$ cat src/rtl/disp_pkg.sv
// Shared types and constants for the HEX7..HEX0 display scheduler.
package disp_pkg;
   typedef enum logic [1:0] {IDLE, OWN, GAP} state_e;

   localparam int             DIGITS      = 8;
   localparam int             FRAME_W     = 56;
   localparam logic [6:0]     SEG_BLANK   = 7'h7F;
   localparam logic [FRAME_W-1:0] FRAME_BLANK = {DIGITS{SEG_BLANK}};
endpackage

$ cat src/rtl/hex_display_sched_rr_pick.sv
// Round-robin search: first set request at or above start, wrapping modulo NREQ.
module rr_pick #(
   parameter int NREQ = 3,
   parameter int IDW  = 2
) (
   input  logic [NREQ-1:0] req,
   input  logic [IDW-1:0]  start,
   output logic            valid,
   output logic [IDW-1:0]  idx
);
   always_comb begin
      valid = 1'b0;
      idx   = '0;
      for (int k = 0; k < NREQ; k++) begin
         if (!valid && req[(int'(start) + k) % NREQ]) begin
            valid = 1'b1;
            idx   = IDW'((int'(start) + k) % NREQ);
         end
      end
   end
endmodule

$ cat src/rtl/hex_display_sched.sv
// Time-slice scheduler granting the HEX bank to one source at a time,
// with minimum hold, maximum slice and an optional blank gap between owners.
module hex_display_sched
   import disp_pkg::*;
#(
   parameter int NREQ        = 3,
   parameter int HOLD_TICKS  = 2,
   parameter int SLICE_TICKS = 4,
   parameter int GAP_TICKS   = 1,
   localparam int IDW = (NREQ > 1) ? $clog2(NREQ) : 1
) (
   input  logic                    clk,
   input  logic                    rst,
   input  logic                    tick,
   input  logic [NREQ-1:0]         req,
   input  logic [NREQ*FRAME_W-1:0] seg_in,
   output logic [FRAME_W-1:0]      hex_out,
   output logic [NREQ-1:0]         grant,
   output logic [IDW-1:0]          owner_id,
   output logic                    switch_pulse
);
   localparam int CMAX  = (SLICE_TICKS > GAP_TICKS) ? SLICE_TICKS : GAP_TICKS;
   localparam int CNT_W = $clog2(CMAX + 1);
   localparam logic [CNT_W-1:0] HOLD_C  = CNT_W'(HOLD_TICKS);
   localparam logic [CNT_W-1:0] SLICE_C = CNT_W'(SLICE_TICKS);
   localparam logic [CNT_W-1:0] GAP_C   = CNT_W'(GAP_TICKS);

   state_e             state_q, state_d;
   logic [NREQ-1:0]    grant_q, grant_d;
   logic [IDW-1:0]     owner_q, owner_d;
   logic [CNT_W-1:0]   cnt_q, cnt_d;
   logic [FRAME_W-1:0] hex_q, hex_d;
   logic               sw_q, sw_d;

   logic [IDW-1:0]     start, win;
   logic               win_vld, own_req, others, release_own;
   logic [NREQ-1:0]    win_onehot;
   logic [FRAME_W-1:0] own_frame;

   // Starting just past the current owner puts it last in the search order.
   assign start = (owner_q == IDW'(NREQ - 1)) ? '0 : owner_q + IDW'(1);

   rr_pick #(.NREQ(NREQ), .IDW(IDW)) u_rr_pick (
      .req   (req),
      .start (start),
      .valid (win_vld),
      .idx   (win)
   );

   assign win_onehot  = {{(NREQ-1){1'b0}}, 1'b1} << win;
   assign own_req     = req[owner_q];
   assign own_frame   = seg_in[FRAME_W*owner_q +: FRAME_W];
   assign others      = |(req & ~grant_q);
   assign release_own = (!own_req && cnt_q >= HOLD_C) || (cnt_q == SLICE_C && others);

   always_comb begin
      state_d = state_q;
      grant_d = grant_q;
      owner_d = owner_q;
      cnt_d   = cnt_q;
      hex_d   = hex_q;
      sw_d    = 1'b0;
      case (state_q)
         IDLE: begin
            hex_d   = FRAME_BLANK;
            grant_d = '0;
            cnt_d   = '0;
            if (win_vld) begin
               state_d = OWN;
               grant_d = win_onehot;
               owner_d = win;
               sw_d    = 1'b1;
            end
         end
         OWN: begin
            if (own_req) hex_d = own_frame;
            // sw_q marks the entry cycle, whose tick is ignored.
            if (tick && !sw_q && cnt_q != SLICE_C) cnt_d = cnt_q + CNT_W'(1);
            if (release_own) begin
               cnt_d = '0;
               if (GAP_TICKS != 0) begin
                  state_d = GAP;
                  grant_d = '0;
                  hex_d   = FRAME_BLANK;
               end else if (win_vld) begin
                  grant_d = win_onehot;
                  owner_d = win;
                  sw_d    = 1'b1;
               end else begin
                  state_d = IDLE;
                  grant_d = '0;
                  hex_d   = FRAME_BLANK;
               end
            end
         end
         GAP: begin
            hex_d   = FRAME_BLANK;
            grant_d = '0;
            if (cnt_q >= GAP_C) begin
               cnt_d = '0;
               if (win_vld) begin
                  state_d = OWN;
                  grant_d = win_onehot;
                  owner_d = win;
                  sw_d    = 1'b1;
               end else begin
                  state_d = IDLE;
               end
            end else if (tick) begin
               cnt_d = cnt_q + CNT_W'(1);
            end
         end
         default: state_d = IDLE;
      endcase
   end

   always_ff @(posedge clk) begin
      if (rst) begin
         state_q <= IDLE;
         grant_q <= '0;
         owner_q <= IDW'(NREQ - 1);
         cnt_q   <= '0;
         hex_q   <= FRAME_BLANK;
         sw_q    <= 1'b0;
      end else begin
         state_q <= state_d;
         grant_q <= grant_d;
         owner_q <= owner_d;
         cnt_q   <= cnt_d;
         hex_q   <= hex_d;
         sw_q    <= sw_d;
      end
   end

   assign hex_out      = hex_q;
   assign grant        = grant_q;
   assign owner_id     = owner_q;
   assign switch_pulse = sw_q;
endmodule

$ cat config.mk
export PLATFORM = asap7
export DESIGN_NAME = hex_display_sched
export DESIGN_NICKNAME = d
export VERILOG_FILES = /design/src/rtl/disp_pkg.sv /design/src/rtl/hex_display_sched_rr_pick.sv /design/src/rtl/hex_display_sched.sv
export SDC_FILE = /design/constraint.sdc
export NUM_CORES = 1
export LEC_CHECK = 0
export BUFFER_PORTS_ARGS = -buffer_cell BUFx2_ASAP7_75t_R
export CORE_MARGIN = 1
export CORE_UTILIZATION = 54
export CORNER = WC
export DETAILED_ROUTE_END_ITERATION = 7
export GPL_ROUTABILITY_DRIVEN = 0
export MAX_ROUTING_LAYER = M5
export PLACE_DENSITY = 0.95
export SLEW_MARGIN = 20
export SYNTH_ARGS = -nofsm -noshare
export SYNTH_HDL_FRONTEND = slang
export SYNTH_SLANG_ARGS = --single-unit
$ cat constraint.sdc
# times in ps, capacitances in fF
create_clock -name clk -period 910 [get_ports clk]
set_input_delay 182 -clock clk [delete_from_list [all_inputs] [get_ports clk]]
set_output_delay 182 -clock clk [all_outputs]
set_load 3 [all_outputs]
==> results.md, run 1 <==
* Status: finished clean
* Clk pin slew, worst setup/hold paths at 34 ps
* Nets at about 970
* Die width at roughly 13 um
* Layout cell share with drive strength beyond 1 at 44.1%
* Sequential area share after synthesis at between 20% and 30%
* Layout Area Growth over Synthesis at 24.8%
* CTS Root Cell: BUFx4
* Routed vias/inst at 7.40
* M2 WL at 594 um
* Hold Path Sink: hex_out[17]
* Top sig layer: M5
* Worst path required time at ~1000 ps
* Worst-path cell chain: INVx5, AND2x4, AOI221x1, OR3x1, BUFx5, OR4x1, AO21x2
* Post-synth ARST share at 0%
* # Max-Cap Violations at 0
* WL M3 at 897 um
* First-pass GRT wire length at between 2000 and 3000 um
* Core Area at 126 sq um
* Mapped cell area at about 70 sq um
* CTS tree: done
* CTS sink count at 67
* Die Footprint at 179 sq um
* Setup ws final at approximately 170 ps
* Fillcell total at about 640
* Hold_sp: hex_out[17]
* Cell Rows at between 40 and 50
* Drt first pass iters at 4
* Final ANT Viol Nets at 0
* Pre-CTS setup slack at 185 ps
* RR Startpoint: owner_id[1]
* Final period util at 81.6%
* GRT Resource Usage Total at approximately 16%
* Worst path max stage delay at 149 ps
* Worst slew margin at 25.1%
* Levels on crit path at 7
* Ys Warns at 1
* Final hold slack at around 100 ps
* Setup TNS at 0 ps
* Number of diodes at 0
* Clk Latency, worst-skew pair at between 90 and 100 ps
* WL per Instance at roughly 2.1 um
* Post-route cell area at 87.2 sq um
* Largest net degree at the start of global routing at between 60 and 70
* Vias at 6519
* Final hold vios at 0
* Slew @ Worst Pin at roughly 240 ps
* Max Root-Sink Buffers at 2
* Setup repair bufs after CTS at 0
* WL M4 at around 220 um
* CP Max Fanout at between 50 and 60
* Hold_buf cts at 0
* Post-CTS Resized at 0
* LEAKAGE at around 1000 nW
* Syn_area_per_cell at about 0.12 sq um
* VDD IR max at approximately 0.0011 V
* Reg2reg end: hex_out[1]
* Cts bufs inserted at 9
* Residual DRC count at 0
* Worst Path Arrival at 828 ps
* Hold/Removal Path Class: reg -> reg
* Drt initial violations at between 150 and 200
* R2R depth at 7
* Net count after synthesis at around 780
* Vias in the first global route at 6276
* Kind of end point of the critical path: register
* Final setup violation count at 0
* Fin crit period at around 740 ps
* H-tree level count at 3
* Reg-to-reg setup timing slack at 168 ps
* Synthesized instance count at slightly above 600
* Cell variety after synth at 35
* Worst setup SP type: register
* Top delay family on crit path: simple AND/OR/NAND/NOR gates
* Die extent in y at 13.4 um
* Unrepaired setup endpoints after global routing: no
* PortBufs at 235
* Pwr Density at 2690 nW/um^2
* Post-DP Area at 85.0 sq um
* GRT overflow at 0
* Starting Density at 55.7%
* WS Path Type: reg -> reg
* Final wirelength at roughly 1800 um
* Util after Layout at a little over two thirds
* DPL Wire Length at between 1000 and 1500 um
* Yosys reg bits at 67
* Worst path slowest cell: DFFHQNx2
* Max Clk Rate at ~1300 MHz
* Worst path bufs/invs at 2
* IO Pins at 236
* Hold path depth at 2
* Clk_skew at just under 6 ps
* Pins over their slew limit at 0
* Main synth FF type: DFFHQNx1
==> cells by family after synthesis <==
logic type	Yosys count	share of synthesized area, %
AO/OA/AOI/OAI	255	39.9
buffers and inverters	136	12.0
flip-flops	67	28.0
AND/OR/NAND/NOR	146	20.2
==> layout make-up <==
type	count	area, sq um	area share, %
clock buffer	14	1.87	2.14
tap	82	2.39	2.74
clock inverter	2	0.146	0.167
multi-input combinational	401	42.0	48.2
sequential	67	19.6	22.4
timing repair buffer	246	18.2	20.8
inverter	69	3.09	3.54
==> synth_stat cells, types with 3 or more instances <==
cell type / number / area [sq um]
BUFx2: 54 / 3.94
OA211x2: 3 / 0.350
OAI21x1: 58 / 6.77
OR3x1: 3 / 0.262
INVx1: 68 / 2.97
OA31x2: 3 / 0.656
OR2x2: 3 / 0.262
OA21x2: 5 / 0.510
AO21x1: 110 / 9.62
DFFHQNx1: 67 / 19.5
BUFx6f: 3 / 0.437
AO22x1: 56 / 7.35
NOR2x1: 6 / 0.525
BUFx3: 9 / 0.787
AO21x2: 8 / 0.816
AND2x2: 61 / 5.34
NOR3x1: 3 / 0.481
AOI21x1: 3 / 0.350
OR4x1: 59 / 6.02
==> worst min-delay path: cells and delay by family, from the launching register on <==
family         cells  cell delay (ps)
AO/OA/AOI/OAI      2               44
flip-flops         1               83
==> through the flow <==
step	std cells	total power [mW]
floorplan	604	0.163
global placement	863	0.178
detailed placement	863	0.180
CTS	879	0.233
global route	881	0.241
finish	881	0.234
==> how the worst max path moves through the flow <==
stage	from	endpoint
after global placement	req[0]	hex_out[3]
after CTS	owner_id[0]	hex_out[0]
after detailed placement	req[0]	hex_out[0]
after floorplan	req[2]	hex_out[0]
final	owner_id[1]	hex_out[1]
after global routing	owner_id[0]	hex_out[1]
==> where the power goes <==
group          internal [mW]  switching (mW)
combinational         0.0445          0.0493
clock                 0.0307          0.0244
sequential            0.0779         0.00633
==> sequential cells by signal (all words and copies together), names as in the netlist <==
signal        cells
state_q           2
cnt_q             3
grant             3
hex_out          56
switch_pulse      1
owner_id          2
==> layer usage <==
layer	track usage (%)	up-vias
M6	-	0
M2	25.3	3251
M3	25.3	578
M7	-	-
M1	-	2530
M5	5.40	0
M4	3.97	160
==> layout by cell type, fill, tap and decap left out, drive strengths merged, types with 5 or more instances in the layout <==
cell type  netlist  layout
AND2            62      62
AO21           118     118
AO22            56      56
BUF             67     260
DFFHQN          67      67
INV             69      71
NOR2             6       6
OA21             5       5
OAI21           58      58
OR4             59      59
Note: power is estimated with default switching activity, not from simulation.
==> run 2: changes to the inputs <==
Settings changed: CORE_UTILIZATION 54 to 45, PLACE_DENSITY 0.95 to 0.9.
Clock period 910 ps to 665 ps, I/O delays scaled along.
==> results.md, run 2 (same netlist as run 1, synthesis figures left out) <==
* Routed vias/inst at 7.14 (-3.5%)
* Final hold vios at 0 (unchanged)
* Residual DRC count at 0 (unchanged)
* # Max-Cap Violations at 0 (unchanged)
* Final period util at 82.5% (+0.98 points)
* Power Total at 304 uW (+30%)
* Starting Density at 46.3% (-9.4 points)
* Util after Layout at 58.0% (-12 points)
* GRT overflow at 0 (unchanged)
* Worst slew margin at 25.0% (-0.089 points)
* GRT Resource Usage Total at 13.8% (-2.2 points)
* H-tree level count at 3 (unchanged)
* Drt first pass iters at 3 (-1)
* Largest net degree at the start of global routing at 69 (+3.0%)
* Die Footprint at 209 sq um (+17%)
* Inst Count DP at 873 (+1.2%)
* Final ANT Viol Nets at 0 (unchanged)
* Clk Latency, worst-skew pair at 90 ps (about the same)
* Layout cell share with drive strength beyond 1 at 44.2% (+0.14 points)
* Worst path required time at 753 ps (-243 ps)
* CTS Root Cell: BUFx4
* Nets at 970 (+0.21%)
* Worst Path Arrival at 637 ps (-191 ps)
* Pins over their slew limit at 0 (unchanged)
* Cell Rows at 45 (+9.8%)
* WS Path Type: reg -> reg
* Kind of end point of the critical path: register
* Hold/Removal Path Class: in -> reg
* Number of diodes at 0 (unchanged)
* Most frequent cells in the layout: BUFx2, AO21x1, INVx1
* Slew @ Worst Pin at 240 ps (+0.285 ps)
* Layout Area Growth over Synthesis at 25.1%
* Clk pin slew, worst setup/hold paths at 31 ps (-3 ps)
* Fin crit period at 549 ps (-193 ps)
* Reg-to-reg setup timing slack at 116 ps (-52 ps)
* Vias at 6363 (-2.4%)
* WL per Instance at 2.03 um (-2.7%)
* DPL Wire Length at 1340 um (-3.2%)
* LEAKAGE at 983 nW (+0.23%)
* Final cell count without fillers at 891 (+1.1%)
* Pwr Density at 3480 nW/um^2 (+30%)
* CTS tree: done
* Final setup violation count at 0 (unchanged)
* Final wirelength at 1810 um (-1.6%)
* CTS sink count at 67 (unchanged)
* Clk_skew at 4.92 ps (-0.879 ps)
* Cts bufs inserted at 9 (unchanged)
* Hold_buf cts at 0 (unchanged)
* Vias in the first global route at 6031 (-3.9%)
* Fillcell total at 845 (+33%)
* Setup repair bufs after CTS at 0 (unchanged)
* Worst setup SP type: register
* PortBufs at 235 (unchanged)
* Max FFs per register at 56 (unchanged)
* CP Max Fanout at 61 (+5.2%)
* Status: finished clean
* Core Area at 151 sq um (+20%)
* Max Clk Rate at 1820 MHz (+35%)
* Commonest non-fill, non-tap cell in the layout: BUFx2
* First-pass GRT wire length at 2910 um (+0.28%)
* Max Root-Sink Buffers at 2 (unchanged)
* Post-CTS Resized at 0 (unchanged)
* Die width at 14.5 um (+8.1%)
* VDD IR max at 0.000988 V (-6.9%)
* Unrepaired setup endpoints after global routing: no
* Die extent in y at 14.5 um (+8.1%)
* Setup TNS at 0 ps (unchanged)
* Drt initial violations at 180 (-7.7%)
* IO Pins at 236 (unchanged)
==> run 2: stage by stage <==
step / instance area (sq um) / hold WS [ps] / setup WS, ps
floorplan: 69.9 / 100 / 136
CTS: 86.9 / 94.6 / 115
finish: 87.5 / 88.7 / 116
detailed placement: 85.4 / 103 / 103
global route: 87.5 / 80.7 / 87.7
global placement: 85.4 / 103 / 113
==> run 2: cell type report <==
type	count	area [sq um]	area share, %
Clock buffer	16	1.52	1.73
Sequential cell	67	19.6	22.4
Multi-Input combinational cell	401	42.0	48.0
Tap cell	90	2.62	3.00
Timing Repair Buffer	248	18.6	21.3
Inverter	69	3.11	3.55
==> run 2: path summary, 6_finish.rpt <==
| kind | to | from | cells past startpoint |
|---|---|---|---|
| setup reg to reg | hex_out[3] | owner_id[1] | 6 |
| setup / recovery | hex_out[3] | owner_id[1] | 6 |
| hold / removal | hex_out[30] | rst | 2 |
| hold reg to reg | hex_out[23] | hex_out[23] | 2 |
==> run 2: worst max-delay path, cell delays in order (launching register included) <==
cell,delay [ps]
DFFHQNx2,100
BUFx3,100
AOI221x1,77
OR3x1,61
BUFx3,73
OR4x1,75
AO21x2,40
==> run 2: power by group <==
part           total (mW)  leakage (nW)  internal, mW  switching, mW
clock network      0.0605          23.3        0.0289         0.0315
logic               0.130           741        0.0613         0.0679
registers           0.114           219         0.107        0.00710
==> run 2: layer usage <==
layer / share of wire [%] / vias to the layer above / GRT usage [%] / wire (um)
M7: 0 / - / - / 0
M6: 0 / 0 / - / 0
M5: 8.8 / 0 / 5.95 / 160
M4: 9.4 / 162 / 2.73 / 170
M3: 46 / 451 / 20.5 / 838
M2: 36 / 3216 / 22.7 / 644
M1: - / 2534 / - / -
==> run 3: changes to the inputs <==
Settings changed: CORE_UTILIZATION 45 to 50, PLACE_DENSITY 0.9 to 0.94.
Clock period 665 ps to 520 ps, I/O delays scaled along.
==> results.md, run 3 (same netlist as run 1, synthesis figures left out) <==
* Status: finished clean
* Final hold slack at 72.5 ps (-16.2 ps)
* Setup repair bufs after CTS at 0 (unchanged)
* Vias in the first global route at 6033 (+0.033%)
* Clk Latency, worst-skew pair at 91 ps (about the same)
* Worst setup SP type: register
* Residual DRC count at 0 (unchanged)
* Die extent in y at 13.8 um (-4.4%)
* IO Pins at 236 (unchanged)
* Most frequent cells in the layout: BUFx2, AO21x1, INVx1
* Worst path slowest cell: DFFHQNx2
* WL M3 at 808 um (-3.6%)
* Worst path max stage delay at 120 ps (+20 ps)
* Worst-path cell chain: INVx2, BUFx4f, BUFx2
* VDD IR max at 0.00182 V (+84%)
* Register area at 19.6 sq um (unchanged)
* GRT overflow at 0 (unchanged)
* M2 WL at 648 um (+0.62%)
* Vias at 6507 (+2.3%)
* Max FFs per register at 56 (unchanged)
* Final setup violation count at 0 (unchanged)
* CP Max Fanout at 57 (-6.6%)
* Post-CTS Resized at 1 (+1)
* Number of diodes at 0 (unchanged)
* NetSw at 136 uW (+28%)
* Worst path required time at 416 ps (-337 ps)
* Clock Power Share at 19.4% (-0.5 points)
* Drt initial violations at 195 (+8.3%)
* Pwr Density at 4450 nW/um^2 (+28%)
* Final ANT Viol Nets at 0 (unchanged)
* Cell Rows at 43 (-4.4%)
* Clk_skew at 6.98 ps (+2.06 ps)
* First-pass GRT wire length at 2850 um (-2.0%)
* Max Clk Rate at ~2000 MHz
* Multi-input logic area at 42.0 sq um (unchanged)
* Slew @ Worst Pin at 239 ps (-1.44 ps)
* Worst slew margin at 25.4% (+0.45 points)
* Sequential power share at 37.5% (about the same)
* Die Footprint at 191 sq um (-8.6%)
* Inst Count DP at 876 (+0.34%)
* Hold_buf cts at 0 (unchanged)
* # Max-Cap Violations at 0 (unchanged)
* Pint at 251 uW (+28%)
* Die width at 13.8 um (-4.4%)
* PortBufs at 235 (unchanged)
* Layout cell share with drive strength beyond 1 at 44.5% (+0.35 points)
* DPL Wire Length at 1370 um (+2.5%)
* Largest net degree at the start of global routing at 67 (-2.9%)
* Commonest non-fill, non-tap cell in the layout: BUFx2
* H-tree level count at 3 (unchanged)
* WL per Instance at 2.04 um (+0.38%)
* Max Root-Sink Buffers at 2 (unchanged)
* CTS Root Cell: BUFx4
* Final hold vios at 0 (unchanged)
* Core Area at 137 sq um (-9.4%)
* Pins over their slew limit at 0 (unchanged)
* Hold/Removal Path Class: in -> reg
* Power Total at 389 uW (+28%)
* WL M4 at 210 um (+24%)
* Final cell count without fillers at 892 (+0.11%)
* Starting Density at 51.1% (+4.8 points)
* Layout Area Growth over Synthesis at 25.1% (about the same)
* Setup TNS at 0 ps (unchanged)
* Post-DP Area at 85.9 sq um (+0.60%)
* GRT Resource Usage Total at 14.7% (+0.93 points)
* Final wirelength at 1820 um (+0.50%)
* Drt first pass iters at 3 (unchanged)
* Clk pin slew, worst setup/hold paths at 29 ps (about the same)
* LEAKAGE at 985 nW (+0.21%)
* Kind of end point of the critical path: output port
* Fillcell total at 767 (-9.2%)
* WS Path Type: reg -> out
* Unrepaired setup endpoints after global routing: no
* Nets at 975 (+0.52%)
* Fin crit period at between 400 and 500 ps
* Sw frac at 35.1% (+0.13 points)
* Final period util at between 90% and 100%
* Post-route cell area at 87.4 sq um (about the same)
* Cts bufs inserted at 9 (unchanged)
* Worst Path Arrival at 390 ps (-247 ps)
* Logic pwr share at 43.1% (+0.4 points)
* CTS sink count at 67 (unchanged)
* Routed vias/inst at 7.29 (+2.1%)
* CTS tree: done
-- run 3: changes by cell type in the layout (fill, tap and decap cells not counted) --
| cell | change |
|---|---|
| BUFx2 | +7 |
| BUFx3 | -3 |
| BUFx12f | -2 |
| BUFx5 | +2 |
| BUFx6f | +1 |
| INVx2 | +1 |
| INVx3 | -1 |
-- run 3: area by class of cell --
class / count / area share [%]
timing repair buffer: 253 / 21.5
multi-input combinational: 401 / 48.0
clock buffer: 16 / 1.68
inverter: 69 / 3.54
tap: 86 / 2.87
sequential: 67 / 22.4
-- run 3: layer usage --
metal / part of all wire [%] / global-route usage [%] / vias to the layer above
M6: 0 / - / 0
M7: 0 / - / -
M3: 44 / 20.5 / 533
M1: - / - / 2544
M4: 12 / 3.46 / 163
M2: 36 / 25.4 / 3267
M5: 8.5 / 6.37 / 0
-- run 3: per-stage QoR --
stage                     worst slack (ps)  utilization (%)
after floorplan                       18.7                -
after global placement                32.0             62.9
after detailed placement              25.8             62.9
after CTS                             13.4             64.0
after global routing                  6.43             64.0
final                                 26.1             64.0
-- run 3: power groups by stage --
stage	Combinational (mW)	Clock [mW]	Sequential [mW]
3_5_place_dp	0.167	0	0.150
2_1_floorplan	0.136	0	0.149
3_3_place_gp	0.165	0	0.150
4_1_cts	0.167	0.0762	0.146
5_1_grt	0.175	0.0804	0.146
6_report	0.168	0.0753	0.146
-- run 3: final timing paths --
check / from / to / slack (ps) / depth (start not counted)
worst max-delay path: owner_id[0] / owner_id[0] / 26 / 3
worst min-delay path: req[1] / grant[1] / 72 / 3
worst max register to register: owner_id[0] / cnt_q[2] / 43 / 7
worst min register to register: hex_out[16] / hex_out[16] / 103 / 2
-- run 3: critical path: cells and delay by family (launching register included) --
family   cells  cell delay [ps]
buf+inv      3              178
flops        1              120
